### config.mk
export PLATFORM = asap7
export DESIGN_NAME = dff_shift_deser
export DESIGN_NICKNAME = d
export VERILOG_FILES = /design/src/rtl/dff_shift_deser.sv
export SDC_FILE = /design/constraint.sdc
export NUM_CORES = 1
export LEC_CHECK = 0
export CAP_MARGIN = 20
export CELL_PAD_IN_SITES_DETAIL_PLACEMENT = 0
export CELL_PAD_IN_SITES_GLOBAL_PLACEMENT = 2
export CORE_UTILIZATION = 39
export CORNER = TC
export DETAILED_ROUTE_END_ITERATION = 7
export DONT_BUFFER_PORTS = 1
export PLACE_DENSITY = 0.89
export SYNTH_ARGS = -nofsm -noshare
export SYNTH_HDL_FRONTEND = slang
export SYNTH_SLANG_ARGS = --single-unit
### constraint.sdc
# times in ps, capacitances in fF
create_clock -name clk -period 295 [get_ports clk]
set_input_delay 73.75 -clock clk [delete_from_list [all_inputs] [get_ports clk]]
set_output_delay 73.75 -clock clk [all_outputs]
set_load 5 [all_outputs]
### src/rtl/dff_shift_deser.sv
// dff_shift_deser: serial-to-parallel deserializer.
// Bits are collected in a D flip-flop shift register. Each finished WIDTH-bit
// word moves into a one-word output register that a valid/ready consumer drains.
//
// Handshakes:
//   bit side : a bit moves when bit_valid & bit_ready are both high on a rising
//              clk. bit_ready is combinational. It drops only for clear, or when
//              the completing bit would land on a held word that is not being
//              taken this cycle.
//   word side: a word moves when out_valid & out_ready are both high on a rising
//              clk. out_data holds steady while out_valid=1 and out_ready=0.
//              out_ready with out_valid=0 has no effect.
module dff_shift_deser #(
  parameter int WIDTH     = 8,
  parameter bit MSB_FIRST = 1'b1
) (
  input  logic                     clk,
  input  logic                     rst,
  input  logic                     d_in,
  input  logic                     bit_valid,
  output logic                     bit_ready,
  input  logic                     clear,
  output logic [WIDTH-1:0]         out_data,
  output logic                     out_valid,
  input  logic                     out_ready,
  output logic [$clog2(WIDTH)-1:0] bit_cnt
);

  localparam int CW = $clog2(WIDTH);
  localparam logic [CW-1:0] LAST_CNT = CW'(WIDTH - 1);

  typedef enum logic {
    OUT_EMPTY = 1'b0,
    OUT_FULL  = 1'b1
  } out_state_e;

  out_state_e       state_q, state_d;
  logic [WIDTH-1:0] sr_q, sr_d;
  logic [CW-1:0]    cnt_q, cnt_d;
  logic [WIDTH-1:0] data_q, data_d;

  logic [WIDTH-1:0] sr_shifted;
  logic             at_last;
  logic             accept;
  logic             complete;

  // Shift-register contents after one more accepted bit, in the chosen bit order.
  always_comb begin
    if (MSB_FIRST) begin
      sr_shifted = {sr_q[WIDTH-2:0], d_in};
    end else begin
      sr_shifted = {d_in, sr_q[WIDTH-1:1]};
    end
  end

  // Input acceptance. Only the completing bit waits on a held word.
  always_comb begin
    at_last   = (cnt_q == LAST_CNT);
    bit_ready = ~clear & ~(at_last & (state_q == OUT_FULL) & ~out_ready);
    accept    = bit_valid & bit_ready;
    complete  = accept & at_last;
  end

  // Next state for the partial word. clear flushes it and wins over an incoming bit.
  always_comb begin
    sr_d  = sr_q;
    cnt_d = cnt_q;
    if (clear) begin
      sr_d  = '0;
      cnt_d = '0;
    end else if (accept) begin
      sr_d  = sr_shifted;
      cnt_d = complete ? '0 : cnt_q + 1'b1;
    end
  end

  // Output-register FSM. A completion while full is only possible when the held
  // word is leaving in the same cycle, so the new word replaces it without a bubble.
  always_comb begin
    state_d = state_q;
    data_d  = data_q;
    case (state_q)
      OUT_EMPTY: begin
        if (complete) begin
          state_d = OUT_FULL;
          data_d  = sr_shifted;
        end
      end
      OUT_FULL: begin
        if (complete) begin
          data_d = sr_shifted;
        end else if (out_ready) begin
          state_d = OUT_EMPTY;
        end
      end
      default: begin
        state_d = OUT_EMPTY;
      end
    endcase
  end

  // Register update. Reset overrides everything, including a held word.
  always_ff @(posedge clk) begin
    if (rst) begin
      state_q <= OUT_EMPTY;
      sr_q    <= '0;
      cnt_q   <= '0;
      data_q  <= '0;
    end else begin
      state_q <= state_d;
      sr_q    <= sr_d;
      cnt_q   <= cnt_d;
      data_q  <= data_d;
    end
  end

  assign out_valid = (state_q == OUT_FULL);
  assign out_data  = data_q;
  assign bit_cnt   = cnt_q;

endmodule

==> results of run 1 <==
-- kinds of logic after synthesis --
kind of cell / share of synthesized area
compound gates: 0.236
buf+inv: 0.108
simple gates: 0.206
flops: 0.450
-- final timing paths --
| kind | end | depth (start not counted) |
|---|---|---|
| worst max register to register | sr_q[5] | 4 |
| worst max-delay path | bit_ready | 2 |
| worst min-delay path | bit_cnt[1] | 2 |
| worst min register to register | bit_cnt[2] | 1 |
-- layout make-up --
cell class                 instances  area, µm²  share of cell area
sequential                        19       5.54               0.411
clock buffer                       4      0.292              0.0216
timing repair buffer               1     0.0875             0.00649
inverter                          22      0.962              0.0714
tap                               40       1.17              0.0865
multi-input combinational         48       5.44               0.403
-- power breakdown --
group          switching (µW)  internal [µW]  total [µW]
Combinational            4.64           3.32        7.96
Sequential              0.720           77.0        77.7
Clock                    23.1           13.9        37.0
-- flip-flops by register name, indices dropped and copies added, names as in the netlist --
name / count
sr_q: 7
out_valid: 1
out_data: 8
bit_cnt: 3
-- cell usage in the layout (no fill, tap or decap) --
cell                  instances
INVx1_ASAP7_75t_R            22
DFFHQNx1_ASAP7_75t_R         19
OA211x2_ASAP7_75t_R          15
OR5x1_ASAP7_75t_R             9
AO21x1_ASAP7_75t_R            8
BUFx2_ASAP7_75t_R             4
NOR2x1_ASAP7_75t_R            3
AND3x1_ASAP7_75t_R            2
OR2x2_ASAP7_75t_R             2
AOI211x1_ASAP7_75t_R          2
AND2x2_ASAP7_75t_R            1
NAND2x2_ASAP7_75t_R           1
NAND3x1_ASAP7_75t_R           1
AND5x2_ASAP7_75t_R            1
OR3x1_ASAP7_75t_R             1
OA21x2_ASAP7_75t_R            1
OR4x1_ASAP7_75t_R             1
BUFx3_ASAP7_75t_R             1
-- per-stage QoR --
step	total power, µW	hold WS [ps]	area [µm²]	setup WS, ps
6_report	123	30.6	13.5	11.1
5_1_grt	126	28.9	13.5	6.21
4_1_cts	123	29.6	13.5	10.9
3_5_place_dp	89.1	64.9	13.2	66.5
3_3_place_gp	88.9	64.1	13.2	67.5
2_1_floorplan	90.0	61.1	12.3	41.9
-- synthesized netlist by cell type (all sizes together) --
| cell type | number | area share |
|---|---|---|
| OR5 | 9 | 0.085 |
| NAND2 | 1 | 0.012 |
| NAND3 | 1 | 0.013 |
| AND5 | 1 | 0.024 |
| AO21 | 8 | 0.057 |
| OA211 | 15 | 0.14 |
| OA21 | 1 | 0.0083 |
| OR3 | 1 | 0.0071 |
| OR4 | 1 | 0.0083 |
| OR2 | 2 | 0.014 |
| DFFHQN | 19 | 0.45 |
| BUF | 3 | 0.030 |
| AOI211 | 2 | 0.028 |
| NOR2 | 3 | 0.021 |
| INV | 22 | 0.078 |
| AND3 | 2 | 0.014 |
| AND2 | 1 | 0.0071 |
-- routing by layer --
metal / GRT usage / up-vias
M1: - / 333
M2: 0.0932 / 439
M3: 0.0863 / 47
M5: 0.0180 / 0
M4: 0.0184 / 15
M7: 0 / -
M6: 0 / 0
==> impl_metrics.sql, run 1 <==
INSERT INTO impl_metrics (metric_group, metric, value, unit) VALUES
('sta', 'grt_setup_unrepaired', 'false', ''),
('detailed_routing', 'drt.antenna.violating_nets', '0', ''),
('worst_setup_path', 'worstPathBufferInverterCount', '0', ''),
('detailed_routing', 'route.detailed.drc', '0', ''),
('min_path', 'hold_path.class', 'input port to register', ''),
('sta', 'achievable-frequency', '3520', 'MHz'),
('yosys', 'yosys_register_bits', '19', ''),
('global_routing', 'grt_pass1_vias', '759', ''),
('worst_setup_path', 'timing.setup.critical_path_class', 'register to output port', ''),
('cts', 'cts.repair.resized', '0', ''),
('sta', 'finalSetupTns', '0', 'ps'),
('place', 'detailedPlacementHpwl', '160', 'µm'),
('place', 'place.gp.congestion', '0.458', ''),
('sta', 'finalCritPeriodShare', '0.962', ''),
('detailed_routing', 'routed_length_on_m3', '94', 'µm'),
('detailed_routing', 'wl_m2', '86', 'µm'),
('global_routing', 'globalRouteOverflowTotal', '0', ''),
('finish', 'layoutNonFillerInstCount', '134', ''),
('yosys', 'synth_seq_area_share', '0.450', ''),
('worst_setup_path', 'cp_top_family', 'simple AND/OR/NAND/NOR gates', ''),
('finish', 'utilization', '0.449', ''),
('cts', 'cts.sink_count', '19', ''),
('power_and_ir_drop', 'pwr_density_cell', '9100', 'nW/µm²'),
('status', 'status', 'completed', ''),
('detailed_routing', 'avgRoutedWirePerCell', '1.57', 'µm'),
('detailed_routing', 'detailroute.via_count', '834', ''),
('cts', 'clock_tree.buffer_depth', '2', ''),
('cts', 'hold_fix_buffers_at_cts', '0', ''),
('cts', 'tritoncts', 'built', ''),
('yosys', 'syn_nets', '98', ''),
('sta', 'timing.slew.headroom', '0.789', ''),
('global_routing', 'gr-usage-all-layers', '0.0440', ''),
('yosys', 'avgSynthCellArea', '0.134', 'µm²'),
('floorplanning', 'core_region_area', '30.0', 'µm²'),
('power_and_ir_drop', 'peak_supply_drop', '0.00399', 'V'),
('flow_run', 'max-cap-violations', '0', ''),
('finish', 'drive_above_1_share', '0.277', ''),
('cts', 'cts_setup_buffers', '0', ''),
('sta', 'timing_worst_slew_pin_value', '67.5', 'ps'),
('sta', 'clock-skew-final', '3.55', 'ps'),
('finish', 'antenna-diode-count', '0', ''),
('floorplanning', 'num_io_pins', '19', ''),
('yosys', 'netlist-cell-type-count', '18', ''),
('worst_setup_path', 'timing.reg2reg.setup_slack', '65', 'ps'),
('floorplanning', 'die-width', '7.62', 'µm'),
('cts', 'tritoncts.num_buffers', '3', ''),
('floorplanning', 'die_outline_area', '58.0', 'µm²'),
('worst_setup_path', 'r2r-start', 'bit_cnt[0]', ''),
('cts', 'clock-root-buffer', 'BUFx2_ASAP7_75t_R', ''),
('detailed_routing', 'first_iter_violations', '34', ''),
('min_path', 'min-delay-start', 'bit_valid', ''),
('finish', 'areaGrowthSynthToFinish', '9.59', '%'),
('detailed_routing', 'routed-wl-m4', '17', 'µm'),
('sta', 'timing_hold_violations_final', '0', ''),
('finish', 'num-nets-final', '101', ''),
('place', 'place.detailed.instances', '130', ''),
('cts', 'cts_htree_levels', '1', ''),
('detailed_routing', 'via_per_inst', '6.22', ''),
('sta', 'final_max_slew_viol_count', '0', ''),
('worst_setup_path', 'worst_ep_arrival_time', '210', 'ps'),
('floorplanning', 'starting_density_of_the_core', '0.410', ''),
('floorplanning', 'die_height', '7.62', 'µm'),
('worst_setup_path', 'critical_path.max_stage_delay', '76', 'ps'),
('power_and_ir_drop', 'cell_leakage_power', '0.0107', 'µW'),
('detailed_routing', 'dr.max_layer_used', 'M5', ''),
('yosys', 'yosys_warnings', '1', ''),
('place', 'placement.io_buffers', '0', ''),
('worst_setup_path', 'nature_of_the_critical_path_startpoint', 'register', ''),
('detailed_routing', 'detail_route.first_pass.iterations', '2', ''),
('global_routing', 'grt_max_degree', '14', ''),
('global_routing', 'grt_pass1_wl', '338', 'µm');
No activity file was read; power rests on OpenSTA's default activity.
==> inputs of run 2 (changes only) <==
Settings changed: GPL_TIMING_DRIVEN set to 0.
==> impl_metrics.sql, run 2 (synthesis results as in run 1) <==
INSERT INTO impl_metrics (metric_group, metric, value, unit) VALUES
('finish', 'largest_register_ff_count', '8', ''),
('sta', 'achievable-frequency', '3480', 'MHz'),
('cts', 'clock_tree.buffer_depth', '2', ''),
('power_and_ir_drop', 'peak_supply_drop', '0.00378', 'V'),
('global_routing', 'm3_track_utilization_from_global_routing', '0.0782', ''),
('sta', 'timing_hold_violations_final', '0', ''),
('detailed_routing', 'drt.antenna.violating_nets', '0', ''),
('global_routing', 'grt_max_degree', '11', ''),
('cts', 'cts.sink_count', '19', ''),
('cts', 'hold_fix_buffers_at_cts', '0', ''),
('power_and_ir_drop', 'switching_share', '0.237', ''),
('worst_setup_path', 'crit_slowest_cell', 'DFFHQNx1_ASAP7_75t_R', ''),
('flow_run', 'max-cap-violations', '0', ''),
('floorplanning', 'starting_density_of_the_core', '0.410', ''),
('cts', 'clock-root-buffer', 'BUFx2_ASAP7_75t_R', ''),
('global_routing', 'grt_pass1_vias', '768', ''),
('place', 'placement.io_buffers', '0', ''),
('global_routing', 'grt_pass1_wl', '339', 'µm'),
('worst_setup_path', 'worst-endpoint-required', '221', 'ps'),
('power_and_ir_drop', 'clk_pwr_share', '0.295', ''),
('cts', 'tritoncts.num_buffers', '3', ''),
('place', 'place.gp.congestion', '0.458', ''),
('global_routing', 'grtUsagem4', '0.0134', ''),
('cts', 'cts_htree_levels', '1', ''),
('finish', 'areaGrowthSynthToFinish', '15.2', '%'),
('detailed_routing', 'route.detailed.drc', '0', ''),
('worst_setup_path', 'maximum_fanout_count_along_the_critical_path', '4', ''),
('floorplanning', 'core_region_area', '30.0', 'µm²'),
('worst_setup_path', 'crit_path_end_kind', 'output port', ''),
('finish', 'utilization', '0.472', ''),
('sta', 'timing.slew.headroom', '0.805', ''),
('power_and_ir_drop', 'pwr_density_cell', '8820', 'nW/µm²'),
('sta', 'final_max_slew_viol_count', '0', ''),
('finish', 'fillCellCount', '165', ''),
('worst_setup_path', 'worst_ep_arrival_time', '214', 'ps'),
('floorplanning', 'die_outline_area', '58.0', 'µm²'),
('sta', 'worst_hold_slack', '38.3', 'ps'),
('sta', 'timing_worst_slew_pin_value', '62.4', 'ps'),
('cts', 'worst_setup_hold_path_clk_slew', '32', 'ps'),
('detailed_routing', 'postRouteWirelength', '209', 'µm'),
('floorplanning', 'die_height', '7.62', 'µm'),
('finish', 'antenna-diode-count', '0', ''),
('global_routing', 'grt.m2_usage', '0.106', ''),
('sta', 'grt_setup_unrepaired', 'false', ''),
('power_and_ir_drop', 'power_frac_seq', '0.619', ''),
('detailed_routing', 'via_per_inst', '5.84', ''),
('floorplanning', 'placement_rows', '20', ''),
('sta', 'finalCritPeriodShare', '0.975', ''),
('cts', 'insertion_delay', '45', 'ps'),
('power_and_ir_drop', 'power.switching', '29.7', 'µW'),
('worst_setup_path', 'critical_path.max_stage_delay', '67', 'ps'),
('finish', 'drive_above_1_share', '0.320', ''),
('detailed_routing', 'detail_route.first_pass.iterations', '3', ''),
('detailed_routing', 'avgRoutedWirePerCell', '1.49', 'µm'),
('status', 'status', 'completed', ''),
('place', 'detailedPlacementHpwl', '161', 'µm'),
('detailed_routing', 'first_iter_violations', '13', ''),
('power_and_ir_drop', 'combinationalPowerShare', '0.086', ''),
('floorplanning', 'die-width', '7.62', 'µm'),
('sta', 'post-route-worst-setup-slack', '7.30', 'ps'),
('worst_setup_path', 'worstPathBufferInverterCount', '1', ''),
('finish', 'mostFrequentLayoutCell', 'INVx1_ASAP7_75t_R', ''),
('sta', 'finalSetupTns', '0', 'ps'),
('power_and_ir_drop', 'cell_leakage_power', '0.0120', 'µW'),
('finish', 'most-common-layout-cells', 'INVx1_ASAP7_75t_R (22), DFFHQNx1_ASAP7_75t_R (19), OA211x2_ASAP7_75t_R (15)', ''),
('detailed_routing', 'detailroute.via_count', '817', ''),
('worst_setup_path', 'cp_top_family', 'simple AND/OR/NAND/NOR gates', ''),
('finish', 'num-nets-final', '107', ''),
('global_routing', 'globalRouteOverflowTotal', '0', ''),
('global_routing', 'gr-usage-all-layers', '0.0447', ''),
('worst_setup_path', 'nature_of_the_critical_path_startpoint', 'register', ''),
('worst_setup_path', 'crit_path_cell_trace', 'OR5x1 -> BUFx6f -> AND2x4', ''),
('cts', 'tritoncts', 'built', ''),
('floorplanning', 'num_io_pins', '19', ''),
('sta', 'finalSetupViolCount', '0', ''),
('worst_setup_path', 'timing.setup.critical_path_class', 'register to output port', ''),
('sta', 'finalCriticalPeriod', '288', 'ps'),
('min_path', 'hold_path.class', 'input port to register', ''),
('place', 'detailedPlace.worstSlack', '37.5', 'ps'),
('sta', 'clock-skew-final', '3.15', 'ps'),
('global_routing', 'globalRoute.busiestLayer', 'M2', ''),
('power_and_ir_drop', 'intPower', '95.3', 'µW');
[run 2: cell types whose count changed in the layout (fill, tap and decap cells not counted), sizes merged]
cell / previous run / this run
BUF: 5 / 11
[run 2: worst reg2reg max path, stage delays in order (launching register included)]
cell,delay [ps]
DFFHQNx1_ASAP7_75t_R,67
OR5x1_ASAP7_75t_R,58
BUFx6f_ASAP7_75t_R,22
BUFx3_ASAP7_75t_R,26
NAND2x2_ASAP7_75t_R,22
OA211x2_ASAP7_75t_R,30
[run 2: final cells by class]
| cell class | count | area (µm²) | share of cell area |
|---|---|---|---|
| sequential | 19 | 5.54 | 0.391 |
| clock buffer | 4 | 0.292 | 0.0206 |
| timing repair buffer | 4 | 0.350 | 0.0247 |
| buffer | 3 | 0.365 | 0.0257 |
| multi-input combinational | 48 | 5.50 | 0.388 |
| tap | 40 | 1.17 | 0.0823 |
| inverter | 22 | 0.962 | 0.0679 |
[run 2: what timing repair did]
action                     in CTS  in global routing
setup buffers                   4                  0
setup endpoints to repair       1                  0
gates resized for setup         1                  0
[run 2: worst paths after layout]
kind	slack, ps	endpoint	depth (start not counted)	start
max	7	bit_ready	3	bit_cnt[2]
min	38	bit_cnt[2]	2	rst
max reg2reg	59	sr_q[5]	5	bit_cnt[2]
min reg2reg	64	bit_cnt[2]	1	bit_cnt[2]
[run 2: metal layers]
metal / vias up / wire length, µm
M1: 345 / -
M2: 429 / 91
M3: 30 / 90
M4: 13 / 12
M5: 0 / 14
M6: 0 / 0
M7: - / 0
[run 2: power by group through the flow]
| stage | clock, µW | combinational [µW] | sequential [µW] |
|---|---|---|---|
| 6_report | 36.9 | 10.7 | 77.4 |
| 5_1_grt | 39.5 | 11.3 | 77.4 |
| 4_1_cts | 37.5 | 10.7 | 77.4 |
| 3_5_place_dp | 0 | 9.74 | 81.1 |
| 3_3_place_gp | 0 | 9.71 | 81.1 |
| 2_1_floorplan | 0 | 8.90 | 81.1 |
[run 2: metrics by stage]
stage          cells  power [µW]  instance area (µm²)
4_1_cts          140         126                 14.2
6_report         140         125                 14.2
3_5_place_dp     132        90.9                 13.5
5_1_grt          140         128                 14.2
2_1_floorplan     92        90.0                 12.3
3_3_place_gp     132        90.8                 13.5
==> inputs of run 3 (changes only) <==
--- a/config.mk
+++ b/config.mk
@@ -14,3 +14,3 @@
 export DONT_BUFFER_PORTS = 1
-export GPL_TIMING_DRIVEN = 0
+export GPL_TIMING_DRIVEN = 1
 export PLACE_DENSITY = 0.89
--- a/constraint.sdc
+++ b/constraint.sdc
@@ -4,2 +4,2 @@
 set_output_delay 73.75 -clock clk [all_outputs]
-set_load 5 [all_outputs]
+set_load 1 [all_outputs]
==> impl_metrics.sql, run 3 (synthesis results as in run 1) <==
INSERT INTO impl_metrics (metric_group, metric, value, unit) VALUES
('status', 'status', 'completed', ''),
('finish', 'areaGrowthSynthToFinish', '12.6', '%'),
('finish', 'post-route-cell-area', '13.9', 'µm²'),
('detailed_routing', 'detail_route.first_pass.iterations', '2', ''),
('cts', 'tritoncts.num_buffers', '3', ''),
('floorplanning', 'die_outline_area', '58.0', 'µm²'),
('detailed_routing', 'postRouteWirelength', '203', 'µm'),
('cts', 'clock_tree.buffer_depth', '2', ''),
('sta', 'timing_worst_slew_pin_value', '60.2', 'ps'),
('finish', 'most-common-layout-cells', 'INVx1_ASAP7_75t_R (22), DFFHQNx1_ASAP7_75t_R (19), OA211x2_ASAP7_75t_R (15)', ''),
('detailed_routing', 'drt.antenna.violating_nets', '0', ''),
('sta', 'post-route-worst-setup-slack', '18.0', 'ps'),
('finish', 'largest_register_ff_count', '8', ''),
('cts', 'cts.sink_count', '19', ''),
('detailed_routing', 'via_per_inst', '6.26', ''),
('cts', 'cts.repair.resized', '0', ''),
('detailed_routing', 'route.detailed.drc', '0', ''),
('global_routing', 'grt_max_degree', '14', ''),
('finish', 'num-nets-final', '101', ''),
('finish', 'layout.area.seq', '5.54', 'µm²'),
('detailed_routing', 'avgRoutedWirePerCell', '1.51', 'µm'),
('flow_run', 'max-cap-violations', '0', ''),
('power_and_ir_drop', 'intPower', '124', 'µW'),
('power_and_ir_drop', 'clk_pwr_share', '0.450', ''),
('worst_setup_path', 'r2r-start', 'bit_cnt[0]', ''),
('global_routing', 'grtUsagem4', '0.0155', ''),
('worst_setup_path', 'timing.rr.end', 'sr_q[0]', ''),
('floorplanning', 'die-width', '7.62', 'µm'),
('sta', 'finalCritPeriodShare', '0.939', ''),
('cts', 'cts_htree_levels', '1', ''),
('detailed_routing', 'routed_length_on_m3', '84', 'µm'),
('global_routing', 'gr-usage-all-layers', '0.0445', ''),
('global_routing', 'globalRouteOverflowTotal', '0', ''),
('detailed_routing', 'routed-wl-m4', '21', 'µm'),
('worst_setup_path', 'maximum_fanout_count_along_the_critical_path', '6', ''),
('min_path', 'hold_path.class', 'input port to register', ''),
('floorplanning', 'core_region_area', '30.0', 'µm²'),
('power_and_ir_drop', 'pwr_density_cell', '11100', 'nW/µm²'),
('sta', 'grt_setup_unrepaired', 'false', ''),
('global_routing', 'grt.m2_usage', '0.107', ''),
('place', 'placement.io_buffers', '0', ''),
('cts', 'tritoncts', 'built', ''),
('sta', 'final_max_slew_viol_count', '0', ''),
('cts', 'insertion_delay', '47', 'ps'),
('worst_setup_path', 'crit_path_end_kind', 'output port', ''),
('global_routing', 'grt_pass1_vias', '733', ''),
('floorplanning', 'starting_density_of_the_core', '0.410', ''),
('worst_setup_path', 'critPathLaunch', 'bit_cnt[0]', ''),
('floorplanning', 'num_io_pins', '19', ''),
('finish', 'mostFrequentLayoutCell', 'INVx1_ASAP7_75t_R', ''),
('cts', 'cts_setup_buffers', '0', ''),
('worst_setup_path', 'worst-endpoint-required', '221', 'ps'),
('worst_setup_path', 'timing.reg2reg.setup_slack', '68', 'ps'),
('sta', 'clock-skew-final', '3.95', 'ps'),
('worst_setup_path', 'nature_of_the_critical_path_startpoint', 'register', ''),
('global_routing', 'm3_track_utilization_from_global_routing', '0.0777', ''),
('power_and_ir_drop', 'peak_supply_drop', '0.00764', 'V'),
('place', 'detailedPlacementHpwl', '158', 'µm'),
('detailed_routing', 'first_iter_violations', '81', ''),
('global_routing', 'grt_pass1_wl', '336', 'µm'),
('worst_setup_path', 'timing.reg2reg.worst_path_depth', '4', ''),
('power_and_ir_drop', 'power.switching', '30.0', 'µW'),
('power_and_ir_drop', 'power_frac_seq', '0.503', ''),
('sta', 'finalSetupTns', '0', 'ps'),
('finish', 'utilization', '0.461', ''),
('place', 'dpl_cell_area', '13.2', 'µm²'),
('place', 'place.gp.congestion', '0.457', ''),
('cts', 'hold_fix_buffers_at_cts', '0', ''),
('cts', 'worst_setup_hold_path_clk_slew', '34', 'ps'),
('finish', 'antenna-diode-count', '0', ''),
('worst_setup_path', 'worst_ep_arrival_time', '203', 'ps'),
('sta', 'timing.slew.headroom', '0.812', ''),
('place', 'detailedPlace.worstSlack', '69.8', 'ps'),
('worst_setup_path', 'timing.setup.critical_path_class', 'register to output port', ''),
('floorplanning', 'die_height', '7.62', 'µm'),
('sta', 'achievable-frequency', '3610', 'MHz'),
('finish', 'drive_above_1_share', '0.277', ''),
('sta', 'finalCriticalPeriod', '277', 'ps'),
('finish', 'multiInputGateArea', '5.44', 'µm²'),
('sta', 'timing_hold_violations_final', '0', ''),
('cts', 'clock-root-buffer', 'BUFx2_ASAP7_75t_R', ''),
('floorplanning', 'placement_rows', '20', ''),
('global_routing', 'globalRoute.busiestLayer', 'M2', ''),
('worst_setup_path', 'timing.critical_path.to', 'bit_ready', ''),
('sta', 'finalSetupViolCount', '0', ''),
('finish', 'fillCellCount', '149', ''),
('detailed_routing', 'wl_m2', '85', 'µm'),
('power_and_ir_drop', 'cell_leakage_power', '0.0113', 'µW'),
('power_and_ir_drop', 'switching_share', '0.194', ''),
('power_and_ir_drop', 'combinationalPowerShare', '0.047', ''),
('detailed_routing', 'detailroute.via_count', '839', '');
run 3: layer usage:
metal / share of wire / vias up
M1: - / 333
M2: 0.42 / 436
M3: 0.41 / 51
M4: 0.10 / 19
M5: 0.059 / 0
M6: 0 / 0
M7: 0 / -
run 3: area by class of cell:
cell class / count / share of cell area
Clock buffer: 4 / 0.0474
Multi-Input combinational cell: 48 / 0.393
Inverter: 22 / 0.0695
Tap cell: 40 / 0.0842
Timing Repair Buffer: 1 / 0.00632
Sequential cell: 19 / 0.400
run 3: critical path: stages, from the launching register on:
cell and delay, ps:
DFFHQNx1_ASAP7_75t_R 76, OR5x1_ASAP7_75t_R 56, AND2x2_ASAP7_75t_R 24
run 3: power by group through the flow:
| stage | registers, µW | logic (µW) | clock network [µW] |
|---|---|---|---|
| 6_report | 77.7 | 7.19 | 69.4 |
| 5_1_grt | 77.7 | 7.59 | 73.0 |
| 4_1_cts | 77.6 | 7.18 | 70.4 |
| 3_5_place_dp | 81.1 | 7.16 | 0 |
| 3_3_place_gp | 81.1 | 7.13 | 0 |
| 2_1_floorplan | 81.1 | 8.15 | 0 |
run 3: through the flow:
step,hold slack (ps),cells,power (µW)
global placement,64.8,130,88.2
floorplan,61.1,92,89.2
global route,27.5,134,158
finish,30.6,134,154
CTS,29.1,134,155
detailed placement,64.0,130,88.3
run 3: worst min-delay path by stage:
stage / startpoint / to / slack (ps) / depth (start not counted)
after floorplan: bit_cnt[2] / bit_cnt[2] / 61 / 1
after global placement: bit_cnt[2] / bit_cnt[2] / 65 / 1
after detailed placement: bit_cnt[2] / bit_cnt[2] / 64 / 1
after CTS: bit_valid / bit_cnt[1] / 29 / 2
after global routing: bit_valid / bit_cnt[1] / 28 / 2
final: bit_valid / bit_cnt[1] / 31 / 2
